[config.mk]
export PLATFORM = ihp-sg13g2
export DESIGN_NAME = fetch_unit
export DESIGN_NICKNAME = d
export VERILOG_FILES = /design/src/rtl/common_types.sv /design/src/rtl/ilen_decode.sv /design/src/rtl/fetch_unit.sv
export SDC_FILE = /design/constraint.sdc
export NUM_CORES = 1
export LEC_CHECK = 0
export BUFFER_PORTS_ARGS = -buffer_cell sg13g2_buf_4
export CORE_ASPECT_RATIO = 2
export CORE_MARGIN = 25
export CORE_UTILIZATION = 62
export CTS_BUF_LIST = sg13g2_buf_4
export DETAILED_ROUTE_END_ITERATION = 10
export PLACE_DENSITY_LB_ADDON = 0.25
export SYNTH_ARGS = -nofsm -noshare
export SYNTH_HDL_FRONTEND = slang
export SYNTH_SLANG_ARGS = --single-unit
export TNS_END_PERCENT = 1
[constraint.sdc]
create_clock -name clk -period 3.5 [get_ports clk]
set_clock_uncertainty 0.15 [all_clocks]
set_input_delay 0.875 -clock clk [delete_from_list [all_inputs] [get_ports clk]]
set_output_delay 0.875 -clock clk [all_outputs]
set_load 0.01 [all_outputs]
[src/rtl/common_types.sv]
// Shared 6502 core types: bus widths, fetch FSM states and the opcode length table.
package common_types;

  typedef logic [15:0] addr_t;
  typedef logic [7:0]  data_t;
  typedef logic        mw_t;
  typedef logic [1:0]  ilen_t;

  localparam addr_t RESET_VECTOR = 16'hFFFC;

  typedef enum logic [3:0] {
    V0A,
    V0D,
    V1A,
    V1D,
    OPA,
    OPD,
    B1A,
    B1D,
    B2A,
    B2D,
    HOLD
  } fetch_state_t;

  // Instruction length in bytes; anything not listed is treated as a 1-byte op.
  function automatic ilen_t inst_len(input data_t op);
    ilen_t len;
    case (op)
      8'hA9, 8'hA2, 8'hA5, 8'h85, 8'hD0, 8'hF0: len = 2'd2;
      8'hAD, 8'h8D, 8'h4C, 8'h20:               len = 2'd3;
      default:                                  len = 2'd1;
    endcase
    return len;
  endfunction

endpackage

[src/rtl/ilen_decode.sv]
// Combinational opcode-to-length decoder.
module ilen_decode
  import common_types::*;
(
  input  data_t opcode,
  output ilen_t ilen
);

  assign ilen = inst_len(opcode);

endmodule

[src/rtl/fetch_unit.sv]
// Instruction fetch initiator: loads PC from the reset vector, then reads opcode plus
// operand bytes and presents each instruction to control over a valid/ready handshake.
module fetch_unit
  import common_types::*;
#(
  parameter addr_t RESET_VEC = RESET_VECTOR
) (
  input  logic  clk,
  input  logic  rst,
  output mw_t   mw,
  output addr_t addr,
  input  data_t mem_rdata,
  input  logic  jmp,
  input  addr_t jmp_addr,
  output logic  inst_valid,
  input  logic  inst_ready,
  output data_t opcode,
  output addr_t operand,
  output ilen_t ilen,
  output addr_t inst_pc
);

  fetch_state_t state_q, state_d;
  addr_t        pc_q, pc_d;
  data_t        opcode_q, opcode_d;
  data_t        lo_q, lo_d;
  data_t        hi_q, hi_d;
  ilen_t        ilen_q, ilen_d;
  ilen_t        dec_ilen;
  logic         in_vector;

  ilen_decode u_ilen_decode (
    .opcode (mem_rdata),
    .ilen   (dec_ilen)
  );

  always_ff @(posedge clk) begin
    if (rst) begin
      state_q  <= V0A;
      pc_q     <= '0;
      opcode_q <= '0;
      lo_q     <= '0;
      hi_q     <= '0;
      ilen_q   <= 2'd1;
    end else begin
      state_q  <= state_d;
      pc_q     <= pc_d;
      opcode_q <= opcode_d;
      lo_q     <= lo_d;
      hi_q     <= hi_d;
      ilen_q   <= ilen_d;
    end
  end

  assign in_vector = (state_q == V0A) || (state_q == V0D) ||
                     (state_q == V1A) || (state_q == V1D);

  always_comb begin
    state_d  = state_q;
    pc_d     = pc_q;
    opcode_d = opcode_q;
    lo_d     = lo_q;
    hi_d     = hi_q;
    ilen_d   = ilen_q;
    addr     = pc_q;

    unique case (state_q)
      V0A: begin
        addr    = RESET_VEC;
        state_d = V0D;
      end
      V0D: begin
        addr    = RESET_VEC;
        lo_d    = mem_rdata;
        state_d = V1A;
      end
      V1A: begin
        addr    = RESET_VEC + 16'd1;
        state_d = V1D;
      end
      V1D: begin
        addr    = RESET_VEC + 16'd1;
        pc_d    = {mem_rdata, lo_q};
        lo_d    = '0;
        state_d = OPA;
      end
      OPA: begin
        addr    = pc_q;
        state_d = OPD;
      end
      OPD: begin
        addr     = pc_q;
        opcode_d = mem_rdata;
        ilen_d   = dec_ilen;
        // Clear operand bytes so shorter instructions never show stale data.
        lo_d     = '0;
        hi_d     = '0;
        state_d  = (dec_ilen == 2'd1) ? HOLD : B1A;
      end
      B1A: begin
        addr    = pc_q + 16'd1;
        state_d = B1D;
      end
      B1D: begin
        addr    = pc_q + 16'd1;
        lo_d    = mem_rdata;
        state_d = (ilen_q == 2'd2) ? HOLD : B2A;
      end
      B2A: begin
        addr    = pc_q + 16'd2;
        state_d = B2D;
      end
      B2D: begin
        addr    = pc_q + 16'd2;
        hi_d    = mem_rdata;
        state_d = HOLD;
      end
      HOLD: begin
        addr = pc_q;
        if (inst_ready) begin
          pc_d    = pc_q + {14'd0, ilen_q};
          state_d = OPA;
        end
      end
      default: state_d = V0A;
    endcase

    // A redirect wins over the handshake and discards any partial fetch.
    if (jmp && !in_vector) begin
      pc_d    = jmp_addr;
      state_d = OPA;
    end
  end

  assign mw         = 1'b0;
  assign inst_valid = (state_q == HOLD);
  assign opcode     = opcode_q;
  assign ilen       = ilen_q;
  assign inst_pc    = pc_q;

  always_comb begin
    unique case (ilen_q)
      2'd3:    operand = {hi_q, lo_q};
      2'd2:    operand = {8'h00, lo_q};
      default: operand = '0;
    endcase
  end

endmodule

==> results of run 1 <==
-- through the flow --
step | area [sq um] | utilization (%) | setup WS [ns] | power (mW)
2_1_floorplan | 6880 | - | 1.33 | 0.888
3_3_place_gp | 7770 | 75.2 | 1.10 | 0.955
3_5_place_dp | 7770 | 75.2 | 1.05 | 0.960
4_1_cts | 7920 | 76.5 | 0.771 | 1.17
5_1_grt | 7920 | 76.5 | 0.613 | 1.21
6_report | 7920 | 76.5 | 0.770 | 1.17
-- critical path, stage by stage (launching register included) --
cell,delay [ns]
sg13g2_dfrbpq_1,0.24
sg13g2_buf_1,0.15
sg13g2_nor2b_1,0.22
sg13g2_a22oi_1,0.23
sg13g2_nor3_2,0.20
sg13g2_nor2b_2,0.16
sg13g2_xnor2_1,0.10
sg13g2_nand2_1,0.07
sg13g2_buf_4,0.09
-- logic make-up (layout without fill, tap and decap cells) --
kind of cell           after synthesis  in the layout  synth area share [%]
AO/OA/AOI/OAI                      139            139                  21.1
multiplexers                         2              2                 0.554
buffers and inverters               70            152                  11.0
XOR/XNOR                             8              8                  1.77
AND/OR/NAND/NOR                    230            230                  30.9
flip-flops                          46             46                  34.4
other                                2             47                 0.221
-- power groups by stage --
stage / Clock [mW] / Sequential, mW / Combinational, mW
floorplan: 0 / 0.759 / 0.129
global placement: 0 / 0.764 / 0.192
detailed placement: 0 / 0.765 / 0.196
CTS: 0.217 / 0.755 / 0.196
global route: 0.237 / 0.757 / 0.216
finish: 0.217 / 0.755 / 0.197
-- cell usage after synthesis (4+ instances only) --
cell type and n:
sg13g2_and2_1 24, sg13g2_a22oi_1 30, sg13g2_nand2_1 62, sg13g2_nor3_1 16, sg13g2_nand4_1 5, sg13g2_nand3_1 21
sg13g2_nor2b_1 17, sg13g2_xnor2_1 5, sg13g2_o21ai_1 50, sg13g2_nor2_2 4, sg13g2_nor2_1 39, sg13g2_buf_2 15
sg13g2_buf_1 22, sg13g2_inv_1 17, sg13g2_or2_1 5, sg13g2_a221oi_1 9, sg13g2_nand2b_1 11, sg13g2_dfrbpq_1 46
sg13g2_buf_4 7, sg13g2_a21oi_1 45, sg13g2_a21o_1 4, sg13g2_buf_8 8
-- state kept, by name (all words and copies together), names as in the netlist --
signal	cells
lo_q	8
opcode	8
state_q	4
inst_pc	16
hi_q	8
ilen	2
-- routing by layer --
| layer | vias to the layer above | track usage (%) |
|---|---|---|
| Metal4 | 0 | 0.857 |
| Metal1 | 1951 | - |
| Metal5 | - | 0 |
| Metal3 | 260 | 11.2 |
| Metal2 | 1880 | 27.7 |
-- final cells by class --
| class | instances | area, sq um |
|---|---|---|
| inverters | 17 | 92.5 |
| flip-flops and latches | 46 | 2250 |
| multi-input cells | 379 | 3560 |
| tie cells | 47 | 341 |
| fillers | 519 | 2430 |
| clock buffers | 9 | 131 |
| repair buffers | 124 | 1520 |
| clock inverters | 2 | 10.9 |
-- path summary, 6_finish.rpt --
path | start | endpoint | slack [ns] | depth (start not counted)
worst max register to register | state_q[3] | inst_pc[7] | 1.42 | 11
worst min register to register | lo_q[5] | lo_q[5] | 0.15 | 2
worst max-delay path | state_q[2] | addr[13] | 0.77 | 8
worst min-delay path | lo_q[5] | lo_q[5] | 0.15 | 2
==> metrics, run 1 <==
sum of Metal3 wire segment lengths after detailed routing=5.92 mm; number of buffers on the longest clock path=2; number of hold-slack violations in the final timing report=0; Metal2 wire length=8.65 mm; time the final worst path needs with I/O delays and setup=2.73 ns; clock edge transition at the registers on the reported setup and hold paths=0.04 ns; Num CTS Buffers=9; post-CTS repair timing setup buffer count=0; final net count=652; top cells by area, synth=sg13g2_dfrbpq_1 (34%), sg13g2_o21ai_1 (6.9%), sg13g2_nand2_1 (6.9%); GRT overflow=0; top routing layer in use=Metal4; crit path capture type=primary output; syn_area_per_cell=13.2 sq um; Placed Instances=613; Std-Cell Core Area=10300 sq um; fraction of final layout cells with drive strength greater than 1=17.5%; average wire per standard cell=26.6 microns; cell type with the highest aggregate area in the netlist=sg13g2_dfrbpq_1; Setup Crit Path Kind=flop to primary output; setup total negative slack=0 ns; number of input and output port buffers inserted=86; clock net sink count=46; depth of the CTS H-tree=3; commonest non-fill, non-tap cell in the layout=sg13g2_buf_4; vias in the first global route=3613; area share of the leading cell type in the synthesized netlist=34.4%; clock tree from TritonCTS=built; number of antenna violations at the first check in global routing=0; critical path peak fanout=6; portion of total power attributed to combinational logic=16.8%; Die Y-Extent=195 microns; number of top-level pins=88; first-pass detailed-route iteration total=5; setup repair after global routing missed its margin=false; DR iter-0 viols=487; number of design rule violations left after detail routing=0; die area=24000 sq um; Routed Metal4 length=2.01 mm; num tapcells=0; Worst Tran Pin Value=0.443 ns; count of maximum capacitance violations=0; proportion of power drawn by flip-flops and latches=64.6%; drt total wl=16.6 mm; total inserted antenna cells=0; detailed placer's ending HPWL=13.9 mm; global placer's final weighted congestion=0.539; GRT Overall Usage=9.39%; Clock Tree Root=sg13g2_buf_4; kind of path behind the tightest hold check=flop to flop; net load switching power=0.251 mW; number of max-fanout violations in the final report=0; global-route wire length before repair=25.4 mm; areal power density over the cells=148 nW/um^2; largest vdd supply drop=0.00146 V; Die W=123 microns; Achievable Freq=0.366 GHz; arrival time of the worst setup path=1.70 ns; pin count of the biggest net entering global routing=9; highest-count cells in the layout ignoring fill and taps=sg13g2_buf_4 (95), sg13g2_nand2_1 (62), sg13g2_o21ai_1 (50); internal power of the cells=0.918 mW; Layout area overhead=20.8%; max-slew violation count=0; cell area after synthesis=6560 sq um; Post-synth top flop=sg13g2_dfrbpq_1; Rows=38; sequential element share of the synthesized area=34.4%; remaining antenna violation count after routing=0; final period utilization=78.0%; endpoints failing setup=0; Initial Util=63.4%; Req. time, crit path=2.47 ns; synthesized instance count=497; hold buffer count at cts=0; drt via density=6.56; number of standard cells in the layout, taps in and fillers out=624; post_cts resized=0; flop and latch count out of synthesis=46; crit path launch type=flop; result of the run=completed; Worst slew margin=82.3%; post-synth cell types=38; worst hold slack after final layout=0.149 ns; clock network fraction of total power=18.6%; switching fraction of total power=21.4%; number of warning messages in the yosys log=1; via count=4091; standby leakage power=191 nW; worst-skew pair later-pin latency=0.24 ns
Power figures use the tool's default switching activity.
==> inputs of run 2 (changes only) <==
--- a/config.mk
+++ b/config.mk
@@ -8,7 +8,7 @@
 export BUFFER_PORTS_ARGS = -buffer_cell sg13g2_buf_4
 export CORE_ASPECT_RATIO = 2
 export CORE_MARGIN = 25
-export CORE_UTILIZATION = 62
+export CORE_UTILIZATION = 58
 export CTS_BUF_LIST = sg13g2_buf_4
 export DETAILED_ROUTE_END_ITERATION = 10
 export PLACE_DENSITY_LB_ADDON = 0.25
==> constraint.sdc (replaced) <==
create_clock -name clk -period 2.61 [get_ports clk]
set_clock_uncertainty 0.15 [all_clocks]
set_input_delay 0.6525 -clock clk [delete_from_list [all_inputs] [get_ports clk]]
set_output_delay 0.6525 -clock clk [all_outputs]
set_load 0.01 [all_outputs]
==> run 2 against run 1 <==
  * Non-clock buffer count unchanged
  * Count of clock-buffer cells in the layout stayed put
  * Combinational power rose by 36%
  * Critical path type unchanged
  * Critical endpoint unchanged
==> metrics, run 2 (synthesis results as in run 1) <==
worst path buffer plus inverter count=1; kind of path behind the tightest hold check=flop to flop; number of max-fanout violations in the final report=0; GRT Overall Usage=9.54%; drt via density=6.54; fraction of final layout cells with drive strength greater than 1=17.5%; setup repair after global routing missed its margin=false; highest-count cells in the layout ignoring fill and taps=sg13g2_buf_4 (95), sg13g2_nand2_1 (62), sg13g2_o21ai_1 (50); Num CTS Buffers=9; global-route wire length before repair=26.2 mm; crit path launch type=flop; hold buffer count at cts=0; area of all placed cells without fillers=7920 sq um; endpoints failing setup=0; GRT overflow=0; total inserted antenna cells=0; number of flip-flops under the largest register name=16; Die W=125 microns; Layout area overhead=20.8%; final net count=652; Worst slew margin=79.0%; die area=25100 sq um; worst hold slack after final layout=0.157 ns; critical path peak fanout=8; Die Y-Extent=200 microns; remaining antenna violation count after routing=0; setup total negative slack=0 ns; kind of cell adding the most delay to the critical path=simple AND/OR/NAND/NOR gates; Worst Tran Pin Value=0.525 ns; commonest non-fill, non-tap cell in the layout=sg13g2_buf_4; drt total wl=17.1 mm; cell chain of the critical path=nand4_1 -> or2_1 -> nor3_2 -> nor2b_2 -> xnor2_1 -> nand2_1 -> buf_4; clock net sink count=46; final core utilization=72.2%; Clock Tree Root=sg13g2_buf_4; Rows=39; via count=4081; arrival time of the worst setup path=1.68 ns; number of buffers on the longest clock path=2; number of input and output port buffers inserted=86; worst-skew pair later-pin latency=0.24 ns; Initial Util=59.8%; Max stage delay cell, worst path=sg13g2_nand4_1; final period utilization=95.1%; pin count of the biggest net entering global routing=9; cell area reported after detailed placement=7770 sq um; number of top-level pins=88; number of hold-slack violations in the final timing report=0; number of antenna violations at the first check in global routing=0; portion of total power attributed to combinational logic=17.1%; Achievable Freq=0.403 GHz; crit path capture type=primary output; post_cts resized=0; proportion of power drawn by flip-flops and latches=64.5%; detailed placer's ending HPWL=14.2 mm; vias in the first global route=3720; areal power density over the cells=198 nW/um^2; largest vdd supply drop=0.00227 V; Setup Crit Path Kind=flop to primary output; clock network fraction of total power=18.4%; highest cell delay on the worst timing path=0.31 ns; internal power of the cells=1.23 mW; standby leakage power=225 nW; switching fraction of total power=21.5%; clock edge transition at the registers on the reported setup and hold paths=0.05 ns; result of the run=completed; net load switching power=0.338 mW; post-CTS repair timing setup buffer count=0; number of design rule violations left after detail routing=0; DR iter-0 viols=390; Std-Cell Core Area=11000 sq um; clock tree from TritonCTS=built; time the final worst path needs with I/O delays and setup=2.48 ns; first-pass detailed-route iteration total=4; num tapcells=0; depth of the CTS H-tree=3; average wire per standard cell=27.4 microns; Req. time, crit path=1.81 ns; max-slew violation count=0; global placer's final weighted congestion=0.551; count of maximum capacitance violations=0
-- run 2: cell counts in the layout (fill, tap and decap cells not counted) --
No cell type changed its count.
-- run 2: through the flow --
step / total power [mW] / worst slack (ns) / std cells
floorplan: 1.19 / 0.658 / 542
global placement: 1.28 / 0.442 / 613
detailed placement: 1.29 / 0.386 / 613
CTS: 1.57 / 0.108 / 624
global route: 1.63 / 0.00149 / 624
finish: 1.57 / 0.128 / 624
-- run 2: layer usage --
metal | global-route usage [%] | routed length (microns) | part of all wire, % | up-vias
Metal5 | 0 | 12 | 0.070 | -
Metal4 | 0.791 | 2010 | 12 | 4
Metal3 | 11.7 | 6260 | 37 | 290
Metal2 | 27.9 | 8780 | 51 | 1836
Metal1 | - | - | - | 1951
-- run 2: area by class of cell --
type | count | area (sq um)
flip-flops and latches | 46 | 2250
inverters | 17 | 92.5
multi-input cells | 379 | 3560
fillers | 586 | 3050
repair buffers | 124 | 1520
clock inverters | 2 | 10.9
tie cells | 47 | 341
clock buffers | 9 | 131
-- run 2: power by group through the flow --
stage | combinational (mW) | clock [mW] | sequential [mW]
2_1_floorplan | 0.173 | 0 | 1.02
3_3_place_gp | 0.260 | 0 | 1.02
3_5_place_dp | 0.265 | 0 | 1.03
4_1_cts | 0.266 | 0.295 | 1.01
5_1_grt | 0.295 | 0.318 | 1.01
6_report | 0.268 | 0.289 | 1.01
-- run 2: final timing paths --
| check | start | end | slack (ns) | depth (start not counted) |
|---|---|---|---|---|
| max reg2reg | state_q[1] | inst_pc[14] | 0.73 | 8 |
| max | inst_pc[5] | addr[13] | 0.13 | 7 |
| min | opcode[4] | opcode[4] | 0.16 | 2 |
| min reg2reg | opcode[4] | opcode[4] | 0.16 | 2 |
-- run 2: worst reg2reg max path: cells and delay by family, from the launching register on --
kind,cells,stage delay (ns)
buffers and inverters,3,0.60
and+or+nand+nor,3,0.41
DFF,1,0.23
AOI/OAI and AO/OA,2,0.38
==> inputs of run 3 (changes only) <==
--- a/config.mk
+++ b/config.mk
@@ -8,7 +8,7 @@
 export BUFFER_PORTS_ARGS = -buffer_cell sg13g2_buf_4
 export CORE_ASPECT_RATIO = 2
 export CORE_MARGIN = 25
-export CORE_UTILIZATION = 58
+export CORE_UTILIZATION = 52
 export CTS_BUF_LIST = sg13g2_buf_4
 export DETAILED_ROUTE_END_ITERATION = 10
 export PLACE_DENSITY_LB_ADDON = 0.25
==> constraint.sdc (replaced) <==
create_clock -name clk -period 2.2 [get_ports clk]
set_clock_uncertainty 0.15 [all_clocks]
set_input_delay 0.55 -clock clk [delete_from_list [all_inputs] [get_ports clk]]
set_output_delay 0.55 -clock clk [all_outputs]
set_load 0.01 [all_outputs]
==> run 3 against run 2 <==
  * Global-route usage fell by 0.54 points
  * Count of clock-buffer cells in the layout did not move
  * Die area rose by 7.7%
  * Core utilization fell by 6.3 points
  * Power rose by 19%
  * Clock power rose by 18%
  * Via count fell by 1.3%
  * Critical path depth fell by 1
  * Largest cell class unchanged
==> metrics, run 3 (synthesis results as in run 1) <==
global placer's final weighted congestion=0.554; crit path launch type=flop; vias in the first global route=3751; Placement Setup Slack=0.194 ns; GRT Overall Usage=9.00%; final period utilization=98.1%; Worst Tran Pin Value=0.466 ns; Worst slew margin=81.4%; Req. time, crit path=1.50 ns; count of maximum capacitance violations=0; Std-Cell Core Area=12200 sq um; most used routing layer in global routing=Metal2; fraction of final layout cells with drive strength greater than 1=19.2%; max-slew violation count=0; Die W=129 microns; die area=27000 sq um; Rows=41; global-route wire length before repair=26.1 mm; Num CTS Buffers=9; number of buffers on the longest clock path=2; Layout area overhead=22.5%; arrival time of the worst setup path=1.46 ns; hold buffer count at cts=0; drt total wl=17.3 mm; critical path peak fanout=8; time the final worst path needs with I/O delays and setup=2.16 ns; GR Metal3 Demand/Resource=11.6%; GRT overflow=0; average wire per standard cell=27.2 microns; crit path capture type=primary output; standby leakage power=294 nW; largest vdd supply drop=0.00341 V; number of hold-slack violations in the final timing report=0; final core utilization=65.8%; Routed Metal4 length=1.58 mm; endpoints failing setup=0; clock net sink count=46; number of design rule violations left after detail routing=0; Die Y-Extent=209 microns; setup repair after global routing missed its margin=true; total inserted antenna cells=0; clock tree from TritonCTS=built; areal power density over the cells=232 nW/um^2; number of antenna violations at the first check in global routing=0; pin count of the biggest net entering global routing=9; worst-skew pair later-pin latency=0.24 ns; number of top-level pins=88; final net count=664; detailed placer's ending HPWL=14.2 mm; Achievable Freq=0.464 GHz; result of the run=completed; DR iter-0 viols=410; commonest non-fill, non-tap cell in the layout=sg13g2_buf_4; Metal4 global-route usage=0.777%; via count=4028; Metal2 routing resource usage after global routing=25.1%; depth of the CTS H-tree=3; clock edge transition at the registers on the reported setup and hold paths=0.04 ns; num tapcells=0; drt via density=6.33; Initial Util=53.7%; first-pass detailed-route iteration total=6; kind of path behind the tightest hold check=flop to flop; Worst Slack Setup Final=0.0428 ns; sum of Metal3 wire segment lengths after detailed routing=6.66 mm; number of max-fanout violations in the final report=0; Setup Crit Path Kind=flop to primary output; number of input and output port buffers inserted=86; Clock Tree Root=sg13g2_buf_4; remaining antenna violation count after routing=0; highest-count cells in the layout ignoring fill and taps=sg13g2_buf_4 (95), sg13g2_nand2_1 (61), sg13g2_o21ai_1 (50); Metal2 wire length=9.08 mm; number of flip-flops under the largest register name=16
[run 3: cell count changes in the layout (fill, tap and decap cells not counted), moves of 3 or more]
cell,before,now
sg13g2_dfrbpq_2,0,5
sg13g2_buf_1,38,47
sg13g2_buf_2,0,3
sg13g2_dfrbpq_1,46,41
[run 3: critical path: stages (launching register included)]
cell and delay (ns):
sg13g2_dfrbpq_1 0.27, sg13g2_nand3_1 0.26, sg13g2_nor3_2 0.21, sg13g2_nand2_2 0.11, sg13g2_o21ai_1 0.10, sg13g2_nand4_1 0.14, sg13g2_buf_4 0.12
[run 3: final cells by class]
class	count	area, sq um
sequential	46	2260
clock inverter	2	10.9
multi-input combinational	379	3580
timing repair buffer	136	1620
clock buffer	9	131
tie	47	341
fill	687	4170
inverter	17	94.3
[run 3: what timing repair did]
| item | 4_1_cts | 5_1_grt |
|---|---|---|
| pin swaps | 1 | 6 |
| gates resized for setup | 3 | 8 |
| setup buffers | 2 | 6 |
| setup endpoints to repair | 4 | 13 |
| endpoints found under the hold margin | 0 | 0 |
[run 3: power breakdown]
part           switching (mW)  total [mW]  internal [mW]
clock                   0.189       0.342          0.153
combinational           0.181       0.319          0.138
sequential             0.0297        1.20           1.17
[run 3: worst paths after layout]
| path | startpoint | end | slack (ns) | depth (start not counted) |
|---|---|---|---|---|
| setup / recovery | inst_pc[10] | addr[15] | 0.04 | 6 |
| hold / removal | lo_q[5] | lo_q[5] | 0.15 | 2 |
| setup reg to reg | state_q[2] | inst_pc[3] | 0.42 | 8 |
| hold reg to reg | lo_q[5] | lo_q[5] | 0.15 | 2 |
[run 3: stage by stage]
stage / cells / total power, mW / hold slack (ns) / setup TNS (ns) / instance area (sq um)
finish: 636 / 1.86 / 0.151 / 0 / 8030
global route: 636 / 1.94 / 0.168 / -0.165 / 8030
CTS: 630 / 1.87 / 0.152 / 0 / 7970
detailed placement: 617 / 1.53 / 0.139 / 0 / 7810
global placement: 617 / 1.53 / 0.139 / 0 / 7810
floorplan: 542 / 1.41 / 0.123 / 0 / 6880
[run 3: routing by layer]
metal | up-vias | part of all wire [%]
Metal1 | 1972 | -
Metal2 | 1835 | 52
Metal3 | 219 | 38
Metal4 | 2 | 9.1
Metal5 | - | 0.023
